===== config.mk =====
export PLATFORM = asap7
export DESIGN_NAME = data_memory_arbiter
export DESIGN_NICKNAME = d
export VERILOG_FILES = /design/src/rtl/data_memory_arbiter.sv
export SDC_FILE = /design/constraint.sdc
export NUM_CORES = 1
export LEC_CHECK = 0
export BUFFER_PORTS_ARGS = -buffer_cell BUFx3_ASAP7_75t_R
export CORE_MARGIN = 1
export CORE_UTILIZATION = 46
export CORNER = BC
export DETAILED_ROUTE_END_ITERATION = 6
export GPL_ROUTABILITY_DRIVEN = 0
export PLACE_DENSITY_LB_ADDON = 0.3
export SYNTH_ARGS = -nofsm -noshare
export SYNTH_HDL_FRONTEND = slang
export SYNTH_SLANG_ARGS = --single-unit

===== constraint.sdc =====
# times in ps, capacitances in fF
create_clock -name CLK -period 320 [get_ports CLK]
set_input_delay 16 -clock CLK [delete_from_list [all_inputs] [get_ports CLK]]
set_output_delay 16 -clock CLK [all_outputs]
set_load 0.5 [all_outputs]

===== src/rtl/data_memory_arbiter.sv =====
// rtl/data_memory_arbiter.sv - two-port round-robin arbiter in front of DataMemoryManager
//
// Shares one single-ported data memory between port 0 (CPU load/store) and
// port 1 (DMA/peripheral). Grants are combinational; read data is routed back
// through a tag pipeline matched to the fixed memory read latency RD_LAT.
//
// Ports:
//   CLK, RST                 clock, asynchronous active-high reset
//   reqN_i, weN_i            request valid and write enable per port
//   addrN_i, wdataN_i        request payload per port
//   gntN_o                   combinational grant per port
//   rvalidN_o, rdataN_o      read response strobe and data per port
//   mem_address_o/data_o     address / write data to the memory
//   mem_wren_o               write enable to the memory
//   mem_data_i               read data from the memory
//   gnt_cnt0_o, gnt_cnt1_o   saturating accepted-transaction counters
//   conflict_cnt_o           saturating count of cycles with both requests
module data_memory_arbiter #(
  parameter int ADDR_W = 32,
  parameter int DATA_W = 32,
  parameter int RD_LAT = 2
) (
  input  logic              CLK,
  input  logic              RST,
  input  logic              req0_i,
  input  logic              req1_i,
  input  logic              we0_i,
  input  logic              we1_i,
  input  logic [ADDR_W-1:0] addr0_i,
  input  logic [ADDR_W-1:0] addr1_i,
  input  logic [DATA_W-1:0] wdata0_i,
  input  logic [DATA_W-1:0] wdata1_i,
  output logic              gnt0_o,
  output logic              gnt1_o,
  output logic              rvalid0_o,
  output logic              rvalid1_o,
  output logic [DATA_W-1:0] rdata0_o,
  output logic [DATA_W-1:0] rdata1_o,
  output logic [ADDR_W-1:0] mem_address_o,
  output logic [DATA_W-1:0] mem_data_o,
  output logic              mem_wren_o,
  input  logic [DATA_W-1:0] mem_data_i,
  output logic [15:0]       gnt_cnt0_o,
  output logic [15:0]       gnt_cnt1_o,
  output logic [15:0]       conflict_cnt_o
);

  // prio = port that wins the next cycle in which both ports request
  logic              prio;
  logic [RD_LAT-1:0] tag_valid;
  logic [RD_LAT-1:0] tag_port;
  logic              rd_push;

  always_comb begin
    gnt0_o = 1'b0;
    gnt1_o = 1'b0;
    if (!RST) begin
      if (req0_i && (!req1_i || !prio)) begin
        gnt0_o = 1'b1;
      end else if (req1_i) begin
        gnt1_o = 1'b1;
      end
    end
  end

  // With no grant the memory sees port 0's payload; wren stays qualified.
  assign mem_address_o = gnt1_o ? addr1_i : addr0_i;
  assign mem_data_o    = gnt1_o ? wdata1_i : wdata0_i;
  assign mem_wren_o    = (gnt0_o & we0_i) | (gnt1_o & we1_i);
  assign rd_push       = (gnt0_o & ~we0_i) | (gnt1_o & ~we1_i);

  // The last tag stage lines up with the cycle mem_data_i carries the read.
  assign rvalid0_o = tag_valid[RD_LAT-1] & ~tag_port[RD_LAT-1];
  assign rvalid1_o = tag_valid[RD_LAT-1] &  tag_port[RD_LAT-1];
  assign rdata0_o  = mem_data_i;
  assign rdata1_o  = mem_data_i;

  always_ff @(posedge CLK or posedge RST) begin
    if (RST) begin
      prio           <= 1'b0;
      tag_valid      <= '0;
      tag_port       <= '0;
      gnt_cnt0_o     <= 16'h0000;
      gnt_cnt1_o     <= 16'h0000;
      conflict_cnt_o <= 16'h0000;
    end else begin
      if (gnt0_o) begin
        prio <= 1'b1;
      end else if (gnt1_o) begin
        prio <= 1'b0;
      end

      tag_valid[0] <= rd_push;
      tag_port[0]  <= gnt1_o;
      for (int i = 1; i < RD_LAT; i++) begin
        tag_valid[i] <= tag_valid[i-1];
        tag_port[i]  <= tag_port[i-1];
      end

      if (gnt0_o && gnt_cnt0_o != 16'hFFFF) begin
        gnt_cnt0_o <= gnt_cnt0_o + 16'd1;
      end
      if (gnt1_o && gnt_cnt1_o != 16'hFFFF) begin
        gnt_cnt1_o <= gnt_cnt1_o + 16'd1;
      end
      if (req0_i && req1_i && conflict_cnt_o != 16'hFFFF) begin
        conflict_cnt_o <= conflict_cnt_o + 16'd1;
      end
    end
  end

endmodule


===== asap7_excerpts/config.mk =====
# Excerpt of asap7/config.mk
# The design's config.mk overrides what is set with ?=.
export DONT_USE_CELLS          = *x1p*_ASAP7* *xp*_ASAP7*
export DONT_USE_CELLS          += SDF* ICG*
export MIN_ROUTING_LAYER       ?= M2
export MIN_CLK_ROUTING_LAYER   ?= M4
export MAX_ROUTING_LAYER       ?= M7

===== asap7_excerpts/tech.lef =====
# Excerpt of asap7/lef/asap7_tech_1x_201209.lef
LAYER M2
  TYPE ROUTING ;
  DIRECTION HORIZONTAL ;
  WIDTH 0.018 ;
  PITCH 0.045 0.036 ;
END M2
LAYER M3
  TYPE ROUTING ;
  DIRECTION VERTICAL ;
  PITCH 0.036 ;
  WIDTH 0.018 ;
END M3
LAYER M4
  TYPE ROUTING ;
  DIRECTION HORIZONTAL ;
  PITCH 0.048 ;
  WIDTH 0.024 ;
END M4
LAYER M5
  TYPE ROUTING ;
  DIRECTION VERTICAL ;
  PITCH 0.048 ;
  WIDTH 0.024 ;
END M5
LAYER M6
  TYPE ROUTING ;
  DIRECTION HORIZONTAL ;
  PITCH 0.064 ;
  WIDTH 0.032 ;
END M6
LAYER M7
  TYPE ROUTING ;
  DIRECTION VERTICAL ;
  PITCH 0.064 ;
  WIDTH 0.032 ;
  TYPE ROUTING ;
  DIRECTION VERTICAL ;
END M7
# Excerpt of asap7/lef/asap7sc7p5t_28_R_1x_220121a.lef
SITE asap7sc7p5t
  CLASS CORE ;
  SIZE 0.054 BY 0.270 ;
END asap7sc7p5t

===== asap7_excerpts/setRC.tcl =====
# Excerpt of asap7/setRC.tcl
# kohm/um and fF/um, for estimates until the routed wires are extracted.
set_layer_rc -layer M2 -resistance 4.62311E-02 -capacitance 1.84542E-01
set_layer_rc -layer M3 -resistance 3.63251E-02 -capacitance 1.53955E-01
set_layer_rc -layer M4 -resistance 2.03083E-02 -capacitance 1.89434E-01
set_layer_rc -layer M5 -resistance 1.93005E-02 -capacitance 1.71593E-01
set_layer_rc -layer M6 -resistance 1.18619E-02 -capacitance 1.76146E-01
set_layer_rc -layer M7 -resistance 1.25311E-02 -capacitance 1.47030E-01
set_wire_rc -signal -resistance 3.23151E-02 -capacitance 1.73323E-01
set_wire_rc -clock -resistance 5.13971E-02 -capacitance 1.44549E-01

===== asap7_excerpts/cells.lib =====
/* An excerpt, not the whole library; the values are those that the flow read. It holds, for a
   selection of cell families, the type with the most instances after synthesis of run 1. It also
   covers part of the worst setup path after layout of run 1. Some of that path's arcs have their
   delay table, in full. The other tables are samples, cut to their first index points. All files
   have the units and conditions of the first. Other cells, attributes and tables are omitted. */
/* asap7/lib/NLDM/asap7sc7p5t_AO_RVT_FF_nldm_211120.lib.gz */
library (asap7sc7p5t_AO_RVT_FF_nldm_211120) {
  delay_model : table_lookup;
  capacitive_load_unit (1,ff);
  leakage_power_unit : "1pW";
  time_unit : "1ps";
  voltage_unit : "1V";
  input_threshold_pct_fall : 50;
  input_threshold_pct_rise : 50;
  nom_temperature : 0;
  nom_voltage : 0.77;
  output_threshold_pct_fall : 50;
  output_threshold_pct_rise : 50;
  slew_lower_threshold_pct_fall : 10;
  slew_lower_threshold_pct_rise : 10;
  slew_upper_threshold_pct_fall : 90;
  slew_upper_threshold_pct_rise : 90;
  operating_conditions (PVT_0P77V_0C) {
    process : 1;
    temperature : 0;
    voltage : 0.77;
  }
  power_lut_template (power_template_7x7_x1) {
    variable_1 : input_transition_time;
    variable_2 : total_output_net_capacitance;
  }
  cell (AO21x1_ASAP7_75t_R) {
    area : 0.08748;
    leakage_power () {
      value : 82.0151;
    }
    pin (Y) {
      direction : output;
      function : "(A1 * A2) + (B)";
      internal_power () {
        related_pin : "B";
        when : "(!A1 * !A2)";
        rise_power (power_template_7x7_x1) {
          index_1 ("5, 10, 20");
          index_2 ("0.72, 1.44");
          values ( \
            "0.124563, 0.130423", \
            "0.118582, 0.123404", \
            "0.11508, 0.119451" \
          );
        }
      }
    }
    pin (A1) {
      direction : input;
      capacitance : 0.620008;
    }
    pin (A2) {
      direction : input;
      capacitance : 0.634173;
    }
    pin (B) {
      direction : input;
      capacitance : 0.634463;
    }
  }
}
/* asap7/lib/NLDM/asap7sc7p5t_INVBUF_RVT_FF_nldm_220122.lib.gz */
library (asap7sc7p5t_INVBUF_RVT_FF_nldm_211120) {
  cell (BUFx2_ASAP7_75t_R) {
    area : 0.0729;
    leakage_power () {
      value : 86.9786;
    }
    pin (Y) {
      direction : output;
      function : "A";
    }
    pin (A) {
      direction : input;
      capacitance : 0.577042;
    }
  }
  cell (INVx1_ASAP7_75t_R) {
    area : 0.04374;
    leakage_power () {
      value : 32.6162;
    }
    pin (Y) {
      direction : output;
      function : "!A";
    }
    pin (A) {
      direction : input;
      capacitance : 0.683716;
    }
  }
}
/* asap7/lib/NLDM/asap7sc7p5t_SIMPLE_RVT_FF_nldm_211120.lib.gz */
library (asap7sc7p5t_SIMPLE_RVT_FF_nldm_250407) {
  lu_table_template (delay_template_7x7) {
    variable_1 : input_net_transition;
    variable_2 : total_output_net_capacitance;
  }
  cell (AND2x2_ASAP7_75t_R) {
    area : 0.08748;
    cell_leakage_power : 91.3895;
    leakage_power () {
      value : 91.3895;
    }
    pin (Y) {
      direction : output;
      function : "(A * B)";
    }
    pin (A) {
      direction : input;
      capacitance : 0.565527;
    }
    pin (B) {
      direction : input;
      capacitance : 0.577011;
    }
  }
  cell (OR3x1_ASAP7_75t_R) {
    area : 0.08748;
    pin (Y) {
      direction : output;
      function : "(A) + (B) + (C)";
      timing () {
        related_pin : "C";
        timing_sense : positive_unate;
        timing_type : combinational;
        cell_fall (delay_template_7x7) {
          index_1 ("5, 10, 20, 40, 80, 160, 320");
          index_2 ("0.72, 1.44, 2.88, 5.76, 11.52, 23.04, 46.08");
          values ( \
            "19.7481, 22.3152, 26.5745, 33.9556, 47.627, 74.3527, 127.546", \
            "20.6325, 23.1986, 27.4568, 34.8433, 48.5186, 75.2448, 128.466", \
            "22.3352, 24.8895, 29.1497, 36.5426, 50.231, 76.9363, 130.167", \
            "24.8863, 27.5249, 31.9081, 39.4055, 53.1461, 79.8719, 133.097", \
            "28.8688, 31.6153, 36.1276, 43.787, 57.6517, 84.5071, 137.781", \
            "35.5537, 38.5003, 43.2339, 51.0964, 65.1403, 92.0723, 145.468", \
            "46.9844, 50.262, 55.4162, 63.687, 78.1133, 105.19, 158.615" \
          );
        }
      }
    }
    pin (A) {
      direction : input;
      capacitance : 0.653695;
    }
    pin (B) {
      direction : input;
      capacitance : 0.613187;
    }
    pin (C) {
      direction : input;
      capacitance : 0.646268;
    }
  }
}
/* asap7/lib/NLDM/asap7sc7p5t_SEQ_RVT_FF_nldm_220123.lib */
library (asap7sc7p5t_SEQ_RVT_FF_nldm_220123) {
  lu_table_template (delay_template_7x7) {
    variable_1 : input_net_transition;
    variable_2 : total_output_net_capacitance;
  }
  power_lut_template (passive_power_template_7x1) {
    variable_1 : input_transition_time;
  }
  cell (DFFASRHQNx1_ASAP7_75t_R) {
    area : 0.37908;
    leakage_power () {
      value : 190.671;
    }
    pin (QN) {
      direction : output;
      function : "IQN";
      timing () {
        related_pin : "CLK";
        timing_sense : non_unate;
        timing_type : rising_edge;
        cell_fall (delay_template_7x7) {
          index_1 ("5, 10, 20, 40, 80, 160, 320");
          index_2 ("0.72, 1.44, 2.88, 5.76, 11.52, 23.04, 46.08");
          values ( \
            "36.5224, 40.4407, 46.7566, 56.3899, 71.9257, 99.6584, 153.253", \
            "38.0546, 41.9779, 48.2945, 57.9249, 73.4601, 101.169, 154.744", \
            "40.8568, 44.7739, 51.0991, 60.73, 76.2625, 103.966, 157.508", \
            "45.0069, 48.9207, 55.2367, 64.8754, 80.4174, 108.155, 161.747", \
            "50.5199, 54.4289, 60.7485, 70.3828, 85.9414, 113.695, 167.257", \
            "57.7569, 61.6462, 67.9493, 77.5765, 93.1119, 120.851, 174.49", \
            "66.8251, 70.6945, 76.9778, 86.5942, 102.135, 129.85, 183.41" \
          );
        }
      }
    }
    pin (CLK) {
      direction : input;
      capacitance : 0.503152;
      internal_power () {
        when : "(!D * !RESETN * !SETN * !QN)";
        rise_power (passive_power_template_7x1) {
          index_1 ("5, 10, 20");
          values ( \
            "0.3345, 0.32966, 0.324972" \
          );
        }
      }
    }
    pin (D) {
      direction : input;
      capacitance : 0.623429;
    }
    pin (RESETN) {
      direction : input;
      capacitance : 0.802909;
    }
    pin (SETN) {
      direction : input;
      capacitance : 1.16446;
    }
    ff (IQN,IQNN) {
      clear : "!SETN";
      clocked_on : "CLK";
      next_state : "!D";
      preset : "!RESETN";
    }
  }
}

# Word-level counts from Yosys, hierarchy flattened
# Cells that the tools add are included.
[word_totals]
ff_bits = 53
out_inout_bits = 181
wordCells = 41
inputBits = 166
[op_classes]
bitwise_logic = 11
eq_ne = 3
n_mux = 9
reduce_logical = 9
n_addsub = 3
[op_table]
columns = ["op", "n"]
rows = [
  ["32-bit 2-to-1 mux", 2],
  ["16-bit by 1-bit adder with 16-bit output (second input constant)", 3],
  ["16-bit != test (second input constant)", 3],
  ["1-bit 2-to-1 mux", 7],
  ["1-bit bitwise AND", 6],
  ["1-bit logical AND", 5],
  ["1-bit inverter", 3],
  ["1-bit logical NOT", 2],
  ["1-bit OR", 2],
  ["2-bit nonzero test", 1],
  ["1-bit logical OR", 1],
]

# Longest topological paths before layout
# Gate-level depths: netlist of run 1.
[logic_depth]
word_depth = 7
ltp_mapped = 6
ltp_nobuf = 5

# Worst setup path before layout of run 1
# Ideal clock, no wire load.
[synth_timing]
path_kind = "register -> register"
startpoint = "reg gnt_cnt1_o[0]"
endpoint = "reg gnt_cnt1_o[9]"
setup_slack_ps = 129.0
arrival_time_ps = 176.3
required_ps = 305.3
stages_incl_launch_ff = 6
path_buffers = 1
synth_period_minus_slack_ps = 191.0
setup_ps = 14.7
path_cell_list = "DFFASRHQNx1 OR4x1 OR4x1 BUFx3 OR4x1 XNOR2x2"
[synth_between]
elab_chain_cells = 2
word_cells_on_any_way = 3
cone_classes = "1 x add/sub; 1 x eq/ne; 1 x reduce/logical"
[synth_rtl]
columns = ["element", "line", "rtl"]
rows = [
  ["start: declaration", "44", "output logic [15:0] gnt_cnt1_o,"],
  ["start signal: assignment", "104", "gnt_cnt1_o <= gnt_cnt1_o + 16'd1;"],
  ["parallel branches: the longest is 2 deep, another holds 16-bit by 1-bit adder with 16-bit output", "--", ""],
]
# Several ways; the timed one is not identified.
# A chain may end at the register's enable or synchronous reset.

# Final worst setup path of run 1
[layout_timing]
startpoint = "reg prio"
endpoint = "out mem_data_o[22]"
[layout_between]
elab_chain_cells = 6
[layout_rtl]
columns = ["element", "line", "rtl"]
rows = [
  ["start: declaration", "49", "logic prio;"],
  ["start signal: assignment", "80", "prio <= 1'b0;"],
  ["start signal: assignment", "88", "prio <= 1'b1;"],
  ["start signal: assignment", "90", "prio <= 1'b0;"],
  ["1-bit logical NOT", "58", "if (req0_i && (!req1_i || !prio)) begin"],
  ["1-bit logical OR", "58", ""],
  ["1-bit logical AND", "58", ""],
  ["1-bit 2-to-1 mux", "58", ""],
  ["1-bit 2-to-1 mux", "57", "if (!RST) begin"],
  ["32-bit 2-to-1 mux", "68", "assign mem_data_o = gnt1_o ? wdata1_i : wdata0_i;"],
  ["end: declaration", "40", "output logic [DATA_W-1:0] mem_data_o,"],
]
# Every way passes these cells.

# Cells and area after synthesis of run 1, for the excerpt's cell types
[synth_cells_by_type]
columns = ["cell", "n", "area_um2"]
rows = [
  ["BUFx2", 80, 5.832],
  ["AO21x1", 74, 6.474],
  ["AND2x2", 68, 5.949],
  ["INVx1", 61, 2.668],
  ["DFFASRHQNx1", 53, 20.091],
  ["OR3x1", 17, 1.487],
  ["types not in the excerpt (23)", 135, 16.257],
  ["total", 488, 58.757],
]

# Cell delays on the worst setup path of the routed design of run 1
# With extracted wires. A load is pins plus wire; the timer also models wire resistance, so a delay can differ from the table's value at that load.
[layout_path_start]
path_kind = "register -> output"
launch_clk_at_ps = 42.3
[layout_path_arcs]
columns = ["cell", "pins", "edges", "input_wire_delay_ps", "input_transition_ps", "fanout", "load_fF", "cell_delay_ps", "t_out_ps"]
rows = [
  ["DFFASRHQNx1", "CLK->QN", "rise->fall", 0.0, 20.7, 3, 2.30, 48.6, 90.9],
  ["AND2x2", "A->Y", "fall->fall", 0.3, 24.4, 2, 1.36, 20.8, 112.0],
  ["OR3x1", "C->Y", "fall->fall", 0.1, 7.4, 2, 2.08, 24.6, 136.6],
  ["INVx2", "A->Y", "fall->rise", 0.1, 15.6, 30, 22.69, 33.3, 170.0],
  ["BUFx6f", "A->Y", "rise->rise", 6.3, 77.4, 43, 30.21, 31.2, 207.5],
  ["AND2x2", "B->Y", "rise->rise", 11.5, 51.5, 1, 1.37, 23.3, 242.3],
  ["AO21x1", "B->Y", "rise->rise", 0.3, 9.3, 1, 0.93, 12.2, 254.8],
  ["BUFx3", "A->Y", "rise->rise", 0.1, 11.3, 1, 0.73, 12.7, 267.5],
]
[layout_path_end]
arrival_time_ps = 267.6
required_ps = 304.0
setup_slack_ps = 36.4

==> reports/results.txt, run 1 <==
WL final = 1.84 mm
WL M4 = 267 um
Critical path depth = 7
Reg2Reg Depth = 4
Worst-path clk slew = 21 ps
Static leakage = 47.1 nW
Worst-Margin Slew = 141 ps
Netlist cell types = 29
Kind of cell adding the most delay to the critical path = buffers and inverters
Worst setup EP type = output port
Area delta synth->final = 37.4%
PortBufs = 250
WHS = 5.47 ps
Crit-path max cell delay = 49 ps
Row count = 41
Min-delay worst type = in2reg
Post-route clock skew = 3.29 ps
YS warnings = 1
Num CTS Buffers = 5
Post-cts gate resize count = 0
CP most frequent cell = AND2x2
Synth Register Bits = 53
Grt ovf = 0
CP cell instances = AND2x2 -> OR3x1 -> INVx2 -> BUFx6f -> AND2x2 -> AO21x1 -> BUFx3
Drt drc = 0
Period utilization = 0.886
Sequential area share after synthesis = 0.342
Number of diodes = 0
Postcts setup bufs = 0
Synthesized cell area = 58.8 um^2
Fin Setup TNS = 0 ps
Root Buffer = BUFx4
Final core utilization = 0.649
Maxcap violations = 0
Status = finished, final reports clean
Fin. Hold Viols = 0
Max Slew Vio Count = 0
Via count = 5310
Final setup vio count = 0
Largest net degree at the start of global routing = 68
Wire per inst = 2.28 um
Die Wd = 13.3 um
Sink Count = 53
Power Total = 1.02 mW
Worst skew pair latency = 44 ps
Nets@finish = 889
Most used DFF post-synth = DFFASRHQNx1
Hold path depth = 3
Post-synth ARST share = 1.00
Worst ir drop on vdd = 3.97 mV
Die area = 177 um^2
Share of cells above drive strength 1 = 0.533
Placement Setup Slack = 92.1 ps
Path type of the worst setup path = reg2out
Unrepaired setup endpoints after global routing = no
DR iter-0 viols = 105
Initial Util = 0.473
WP data required = 304 ps
Drt pass-1 iters = 4
Arrival time worst endpoint = 268 ps
Setup ws final = 36.4 ps
Wl on M2 = 535 um
Fmax = 3.53 GHz
Crit-path slowest cell = DFFASRHQNx1
Critical path launch point type = flip-flop
M3 Wirelength = 827 um
Die height = 13.3 um
PwrDens = 12600 nW/um^2
First-pass GRT wire length = 2.76 mm
Detail Route Antenna Nets = 0
Mapped Avg Cell Area = 0.120 um^2
Vias in the first global route = 5049
Vias per cell = 6.59
CTS tree = done
Clk buf depth = 2
Final HPWL DP = 1.56 mm
Mapped Cells = 488
Gr usage total = 0.123
Tmin final = 284 ps
Rel. slew slack = 0.558
H-tree Lvls = 2
Core area = 124 um^2
Number of top-level pins = 347
Worst Path Buf+Inv = 3
Critical path fanouts, max = 43
==> report_power, final <==
part,switching [mW],internal (mW)
sequential,0.0843,0.307
combinational,0.182,0.310
clock,0.0796,0.0575
total,0.346,0.675
==> flip-flops by register name, indices dropped and copies added (netlist names) <==
register	count
tag_port	2
gnt_cnt0_o	16
gnt_cnt1_o	16
prio	1
tag_valid	2
conflict_cnt_o	16
==> placed cells by master, fill, tap and decap left out, types with 2 or more instances in the layout <==
cell         instances
NOR2x1              12
BUFx3              252
AND4x1               5
BUFx2                7
OA21x2               9
NAND2x1              4
BUFx4                5
AND3x1               3
NOR3x1               6
OA211x2              3
DFFASRHQNx1         53
XNOR2x2             28
AND2x2              68
OAI21x1              2
XNOR2x1              5
OR2x2                8
AOI21x1              4
AO21x1              74
INVx1               60
OR5x1               10
TIEHIx1             53
OR3x1               17
OR4x1               26
==> layer usage <==
layer | global-route usage | part of all wire
M7 | 0 | 0
M5 | 0.0710 | 0.10
M2 | 0.229 | 0.29
M3 | 0.240 | 0.45
M4 | 0.0618 | 0.15
M6 | 0.0112 | 0.0087
==> logic make-up after synthesis <==
logic type | count (synthesis) | share of synthesized area
flip-flops | 53 | 0.342
buffers and inverters | 144 | 0.150
AND/OR/NAND/NOR | 161 | 0.261
XOR/XNOR | 33 | 0.0913
other | 1 | 0.000744
AO/OA/AOI/OAI | 96 | 0.155
==> final timing paths <==
| path | from | endpoint | slack, ps |
|---|---|---|---|
| hold reg to reg | tag_valid[0] | tag_valid[1] | 30 |
| setup reg to reg | gnt_cnt1_o[0] | gnt_cnt1_o[13] | 101 |
| setup / recovery | prio | mem_data_o[22] | 36 |
| max in group asynchronous | RST | conflict_cnt_o[14] | 279 |
| hold / removal | RST | prio | 5 |
| min in group asynchronous | RST | gnt_cnt1_o[14] | 11 |
==> worst register-to-register path, delay by kind of cell (launching register included) <==
| family | cells | stage delay (ps) |
|---|---|---|
| xor+xnor | 1 | 23 |
| flops | 1 | 57 |
| simple gates | 3 | 127 |
==> metrics by stage <==
step | cell area [um^2] | instances
after floorplan | 61.0 | 540
after global placement | 79.5 | 792
after detailed placement | 79.5 | 792
after CTS | 80.7 | 806
after global routing | 80.7 | 806
final | 80.7 | 806
==> timing repair <==
action / 4_1_cts / 5_1_grt
setup endpoints to repair: 0 / 0
endpoints found under the hold margin: 2 / 0
hold buffers: 6 / 0
==> synthesized netlist by cell type (all sizes together) (8+ instances only) <==
master     number  share of area
OR4            26          0.045
OA21            9          0.016
BUF            83           0.10
XNOR2          33          0.091
AO21           74           0.11
DFFASRHQN      53           0.34
INV            61          0.045
OR3            18          0.027
OR2             8          0.012
AND2           68           0.10
NOR2           12          0.018
OR5            10          0.020
==> final cells by class <==
class	count	area, um^2
repair buffers	259	22.6
fillers	704	43.6
multi-input cells	290	29.8
inverters	61	2.68
well taps	82	2.39
clock buffers	7	0.758
flip-flops and latches	53	20.1
tie cells	53	2.32
clock inverters	1	0.0729
Note: power is estimated with default switching activity, not from simulation.
==> run 2, diff against run 1 <==
--- a/config.mk
+++ b/config.mk
@@ -11,7 +11,7 @@
 export CORNER = BC
 export DETAILED_ROUTE_END_ITERATION = 6
 export GPL_ROUTABILITY_DRIVEN = 0
-export PLACE_DENSITY_LB_ADDON = 0.3
+export PLACE_DENSITY = 0.86
 export SYNTH_ARGS = -nofsm -noshare
 export SYNTH_HDL_FRONTEND = slang
 export SYNTH_SLANG_ARGS = --single-unit
==> reports/results.txt, run 2 (synthesized netlist as in run 1, its figures left out) <==
Setup ws final = 42.7 ps (+6.26 ps)
Post-route cell area = 80.7 um^2 (about the same)
H-tree Lvls = 2 (unchanged)
Clk network pwr share = 0.126 (-0.008)
Vias per cell = 6.63 (+0.60%)
Fin. Hold Viols = 0 (unchanged)
Critical path fanouts, max = 52 (+21%)
Area delta synth->final = 37.3% (about the same)
Final core utilization = 0.649 (about the same)
Hold path depth = 3 (unchanged)
Initial Util = 0.473 (unchanged)
Grt ovf = 0 (unchanged)
Worst-path clk slew = 22 ps (+2 ps)
WHS = 3.82 ps (-1.65 ps)
Static leakage = 47.0 nW (-0.14%)
Via count = 5342 (+0.60%)
Status = finished, final reports clean
Core area = 124 um^2 (unchanged)
Flop2flop setup slack = 99 ps (-2 ps)
Wire per inst = 2.23 um (-2.2%)
Critical path launch point type = flip-flop
Largest net degree at the start of global routing = 68 (unchanged)
Postcts setup bufs = 0 (unchanged)
CTS tree = done
Vias in the first global route = 5105 (+1.1%)
Worst setup EP type = output port
Period utilization = 0.867 (-0.0196)
Wl on M2 = 549 um (+2.6%)
Worst ir drop on vdd = 4.53 mV (+14%)
Sw Share = 0.349 (+0.0104)
DP Area = 79.5 um^2 (unchanged)
Filler cells = 649 (-7.8%)
Unrepaired setup endpoints after global routing = no
Clk buf depth = 2 (unchanged)
Fin Setup TNS = 0 ps (unchanged)
Min-delay worst type = in2reg
Worst flop-to-flop path startpoint = gnt_cnt1_o[0]
Post-route clock skew = 3.39 ps (+0.0954 ps)
WP data required = 304 ps (about the same)
Drt drc = 0 (unchanged)
Arrival time worst endpoint = 261 ps (-6 ps)
Hold worst-path end = prio
Final setup vio count = 0 (unchanged)
Sink Count = 53 (unchanged)
Die height = 13.3 um (unchanged)
Num CTS Buffers = 5 (unchanged)
Comb power frac = 0.488 (+0.006)
Fmax = 3.61 GHz (+2.3%)
Pint = 0.661 mW (-2.0%)
WL M4 = 232 um (-13%)
Reg power frac = 0.386 (+0.003)
DR iter-0 viols = 107 (+1.9%)
Nets@finish = 889 (unchanged)
Number of diodes = 0 (unchanged)
Final HPWL DP = 1.51 mm (-3.3%)
Maxcap violations = 0 (unchanged)
Max Slew Vio Count = 0 (unchanged)
Most frequent cells in the layout = 252 x BUFx3, 74 x AO21x1, 68 x AND2x2
Net switching power figure = 0.355 mW (+2.6%)
Reg2Reg Depth = 4 (unchanged)
Placement Setup Slack = 99.0 ps (+6.88 ps)
Gr usage total = 0.117 (-0.00586)
First-pass GRT wire length = 2.64 mm (-4.5%)
Root Buffer = BUFx4
Reg-to-Reg End = gnt_cnt1_o[13]
Row count = 41 (unchanged)
Drt pass-1 iters = 4 (unchanged)
Rel. slew slack = 0.526 (-0.0320)
Worst-Margin Slew = 152 ps (+10.2 ps)
Biggest regs = conflict_cnt_o (16), gnt_cnt0_o (16), gnt_cnt1_o (16)
PwrDens = 12600 nW/um^2 (-0.36%)
Path type of the worst setup path = reg2out
Die Wd = 13.3 um (unchanged)
Die area = 177 um^2 (unchanged)
Tmin final = 277 ps (-6.26 ps)
Detail Route Antenna Nets = 0 (unchanged)
Number of top-level pins = 347 (unchanged)
Share of cells above drive strength 1 = 0.533 (unchanged)
PortBufs = 250 (unchanged)
Worst min-delay path startpoint = RST
Commonest non-fill, non-tap cell in the layout = BUFx3
Worst skew pair latency = 45 ps (about the same)
M3 Wirelength = 814 um (-1.6%)
WL final = 1.80 mm (-2.2%)
## run 2: changes by cell type in the layout (fill, tap and decap cells not counted)
cell,before,now
BUFx2,7,6
INVx3,1,2
BUFx8,1,0
INVx5,0,1
## run 2: worst max-delay path by stage
stage | start | endpoint | depth (start not counted)
after floorplan | gnt_cnt1_o[0] | gnt_cnt1_o[9] | 5
after global placement | prio | mem_data_o[5] | 7
after detailed placement | prio | mem_data_o[5] | 7
after CTS | prio | mem_data_o[5] | 7
after global routing | prio | mem_data_o[16] | 7
final | prio | mem_data_o[16] | 7
## run 2: stage by stage
step                      cells  total power [mW]
after floorplan             540             0.683
after CTS                   806              1.02
after global routing        806              1.05
after detailed placement    792             0.892
after global placement      792             0.884
final                       806              1.02
## run 2: area by class of cell
class	instances	area, um^2	share of cell area
timing repair buffer	259	22.6	0.280
inverter	61	2.68	0.0333
tie	53	2.32	0.0287
clock inverter	3	0.248	0.00307
multi-input combinational	290	29.8	0.369
sequential	53	20.1	0.249
tap	82	2.39	0.0296
clock buffer	5	0.510	0.00633
## run 2: routing by layer
layer / GRT usage / share of wire
M7: 0 / 0
M6: 0.0196 / 0.017
M5: 0.0642 / 0.096
M4: 0.0533 / 0.13
M3: 0.227 / 0.45
M2: 0.223 / 0.31
## run 2: what timing repair did
item | 4_1_cts | 5_1_grt
hold buffers | 6 | 0
hold endpoints to repair | 2 | 0
resized for setup | 0 | 0
## run 2: critical path, stage by stage (launching register included)
cell,delay (ps)
DFFASRHQNx1,49
AND2x2,21
OR3x1,25
INVx2,28
BUFx6f,32
AND2x2,23
AO21x1,13
BUFx3,13
## run 2: power groups by stage
stage / combinational, mW / sequential, mW / clock, mW
2_1_floorplan: 0.301 / 0.381 / 0
3_3_place_gp: 0.489 / 0.394 / 0
3_5_place_dp: 0.495 / 0.397 / 0
4_1_cts: 0.498 / 0.390 / 0.131
5_1_grt: 0.516 / 0.397 / 0.139
6_report: 0.496 / 0.392 / 0.128
==> run 3, diff against run 2 <==
--- a/config.mk
+++ b/config.mk
@@ -5,13 +5,14 @@
 export SDC_FILE = /design/constraint.sdc
 export NUM_CORES = 1
 export LEC_CHECK = 0
+export ABC_AREA = 1
 export BUFFER_PORTS_ARGS = -buffer_cell BUFx3_ASAP7_75t_R
 export CORE_MARGIN = 1
-export CORE_UTILIZATION = 46
+export CORE_UTILIZATION = 49
 export CORNER = BC
 export DETAILED_ROUTE_END_ITERATION = 6
 export GPL_ROUTABILITY_DRIVEN = 0
-export PLACE_DENSITY = 0.86
+export PLACE_DENSITY = 0.87
 export SYNTH_ARGS = -nofsm -noshare
 export SYNTH_HDL_FRONTEND = slang
 export SYNTH_SLANG_ARGS = --single-unit
==> reports/results.txt, run 3 <==
Critical path launch point type = flip-flop
Simple-gate share of the synthesized area = 0.334 (+0.0730)
Most frequent cells in the layout = 252 x BUFx3, 77 x AND2x2, 74 x NAND2x1
Grt ovf = 0 (unchanged)
Comb power frac = 0.530 (+0.042)
H-tree Lvls = 2 (unchanged)
Vias in the first global route = 5764 (+13%)
Max Slew Vio Count = 0 (unchanged)
Post-synth top area share = 0.288 (-0.0538)
Clk buf depth = 2 (unchanged)
Pint = 0.677 mW (+2.4%)
Initial Util = 0.505 (+0.0329)
Cell Count, Final, Fillers Out = 915 (+14%)
Net switching power figure = 0.439 mW (+24%)
Fmax = 3.74 GHz (+3.6%)
Number of top-level pins = 347 (unchanged)
Largest net degree at the start of global routing = 72 (+5.9%)
Largest area contributor in the netlist = DFFASRHQNx1
Fin. Hold Viols = 0 (unchanged)
Crit. Startpoint = prio
Layer with the highest usage = M3
First-pass GRT wire length = 3.01 mm (+14%)
Sequential area share after synthesis = 0.288 (-0.0538)
Final HPWL DP = 1.72 mm (+14%)
Detail Route Antenna Nets = 0 (unchanged)
YS warnings = 1 (unchanged)
Compound-Gate Fraction of Synth Area = 0.159 (+0.00401)
Reg power frac = 0.347 (-0.039)
Worst-path clk slew = 24 ps (about the same)
Clk network pwr share = 0.123 (-0.003)
Min-delay worst type = in2reg
PortBufs = 250 (unchanged)
Post-synth ARST share = 1.00 (unchanged)
Nets@finish = 994 (+12%)
Wire per inst = 2.19 um (-2.0%)
Reg-to-Reg End = gnt_cnt0_o[0]
Path type of the worst setup path = reg2out
Period utilization = 0.837 (-0.0300)
Number of diodes = 0 (unchanged)
DR iter-0 viols = 87 (-19%)
Via count = 5853 (+9.6%)
Mapped Cells = 591 (+21%)
Drt drc = 0 (unchanged)
Synthesized cell area = 69.7 um^2 (+19%)
Tmin final = 268 ps (-9.61 ps)
M3 Wirelength = 899 um (+10%)
Postcts setup bufs = 0 (unchanged)
Cells after DPL = 900 (+14%)
Rel. slew slack = 0.620 (+0.0933)
Most used DFF post-synth = DFFASRHQNx1
WL final = 2.00 mm (+11%)
Hold worst-path end = gnt_cnt0_o[15]
Area delta synth->final = 31.8%
Maxcap violations = 0 (unchanged)
Worst flop-to-flop path startpoint = gnt_cnt0_o[4]
Mapped Avg Cell Area = 0.118 um^2 (-2.0%)
Static leakage = 55.2 nW (+17%)
Biggest regs = conflict_cnt_o (16), gnt_cnt0_o (16), gnt_cnt1_o (16)
Worst skew pair latency = 45 ps (about the same)
Critical path fanouts, max = 61 (+17%)
Reg2Reg Depth = 6 (+2)
Sw Share = 0.394 (+0.0444)
Routing usage on M3 = 0.236 (+0.00941)
GR Util M4 = 0.0808 (+0.0276)
Share of cells above drive strength 1 = 0.496 (-0.0374)
Post-route clock skew = 4.25 ps (+0.863 ps)
WHS = 6.54 ps (+2.73 ps)
Vias per cell = 6.40 (-3.5%)
Wl on M2 = 563 um (+2.6%)
Unrepaired setup endpoints after global routing = no
Final setup vio count = 0 (unchanged)
Synth top cells by count = 77 x AND2x2, 77 x BUFx2, 74 x NAND2x1
WL M4 = 321 um (+38%)
Arrival time worst endpoint = 252 ps (-10 ps)
Fin Setup TNS = 0 ps (unchanged)
Die Wd = 13.9 um (+4.7%)
Drt pass-1 iters = 4 (unchanged)
CTS tree = done
GR Layer Usage M2 = 0.220 (-0.00286)
Status = finished, final reports clean
Core area = 138 um^2 (+11%)
Num CTS Buffers = 5 (unchanged)
Die height = 13.9 um (+4.7%)
Gr usage total = 0.124 (+0.00686)
Flop2flop setup slack = 82 ps (-16 ps)
PwrDens = 12100 nW/um^2 (-3.5%)
Commonest non-fill, non-tap cell in the layout = BUFx3
Netlist cell types = 24 (-17%)
Worst setup EP type = output port
WP data required = 304 ps (about the same)
XOR/XNOR Fraction of Synth Area = 0.0874 (-0.00390)
Row count = 43 (+4.9%)
Worst-Margin Slew = 122 ps (-29.9 ps)
Adder-cell area share of the yosys netlist = 0 (unchanged)
Sink Count = 53 (unchanged)
Synth area leaders = DFFASRHQNx1 29%, AND2x2 9.7%, NAND2x1 9.3%, XOR2x2 8.7%, AO21x1 8.4%
Worst ir drop on vdd = 5.59 mV (+24%)
Main combinational cell family by area after synthesis = simple AND/OR/NAND/NOR gates
Synth Register Bits = 53 (unchanged)
Root Buffer = BUFx4
Hold path depth = 4 (+1)
Worst min-delay path startpoint = RST
Die area = 194 um^2 (+9.6%)
## run 3: kinds of logic after synthesis
kind of cell / count (synthesis)
compound gates: 110
xor+xnor: 38
buf+inv: 145
flops: 53
other cells: 1
simple gates: 244
## run 3: worst max path at each step
stage                           to  slack, ps
floorplan            gnt_cnt0_o[3]         98
CTS                  mem_data_o[3]         63
global route        mem_data_o[10]         47
finish              mem_data_o[26]         52
detailed placement   gnt_cnt0_o[0]         86
global placement     gnt_cnt0_o[0]         90
## run 3: metrics by stage
stage               total power [mW]  area [um^2]  setup slack, ps  utilization
floorplan                      0.775         72.0             97.9            -
global placement               0.975         90.5             89.6        0.656
detailed placement             0.984         90.5             85.7        0.656
CTS                             1.12         91.9             62.8        0.666
global route                    1.15         91.9             46.8        0.666
finish                          1.12         91.9             52.3        0.666
## run 3: metal layers
| metal | vias up | part of all wire |
|---|---|---|
| M4 | 208 | 0.16 |
| M7 | - | 0 |
| M1 | 2176 | - |
| M6 | 4 | 0.012 |
| M3 | 473 | 0.45 |
| M2 | 2943 | 0.28 |
| M5 | 49 | 0.096 |
## run 3: critical path, stage by stage (launching register included)
cell	delay, ps
DFFASRHQNx1	42
INVx1	10
AOI21x1	17
NOR2x1	15
INVx1	28
BUFx6f	32
AO21x1	24
BUFx3	13
## run 3: cell type report
type | count | area [um^2]
fill | 713 | 46.1
multi-input combinational | 392 | 40.5
timing repair buffer | 261 | 22.8
sequential | 53 | 20.1
inverter | 62 | 2.81
tap | 86 | 2.51
tie | 53 | 2.32
clock buffer | 7 | 0.758
clock inverter | 1 | 0.0729
## run 3: what timing repair did
item,4_1_cts,5_1_grt
gates resized for setup,0,0
setup endpoints to repair,0,0
hold buffers,7,0
hold endpoints to repair,2,0
## run 3: power by group through the flow
stage / combinational, mW / clock, mW / sequential, mW
after CTS: 0.594 / 0.140 / 0.387
final: 0.591 / 0.137 / 0.387
after global placement: 0.584 / 0 / 0.390
after floorplan: 0.393 / 0 / 0.382
after global routing: 0.616 / 0.146 / 0.393
after detailed placement: 0.590 / 0 / 0.394
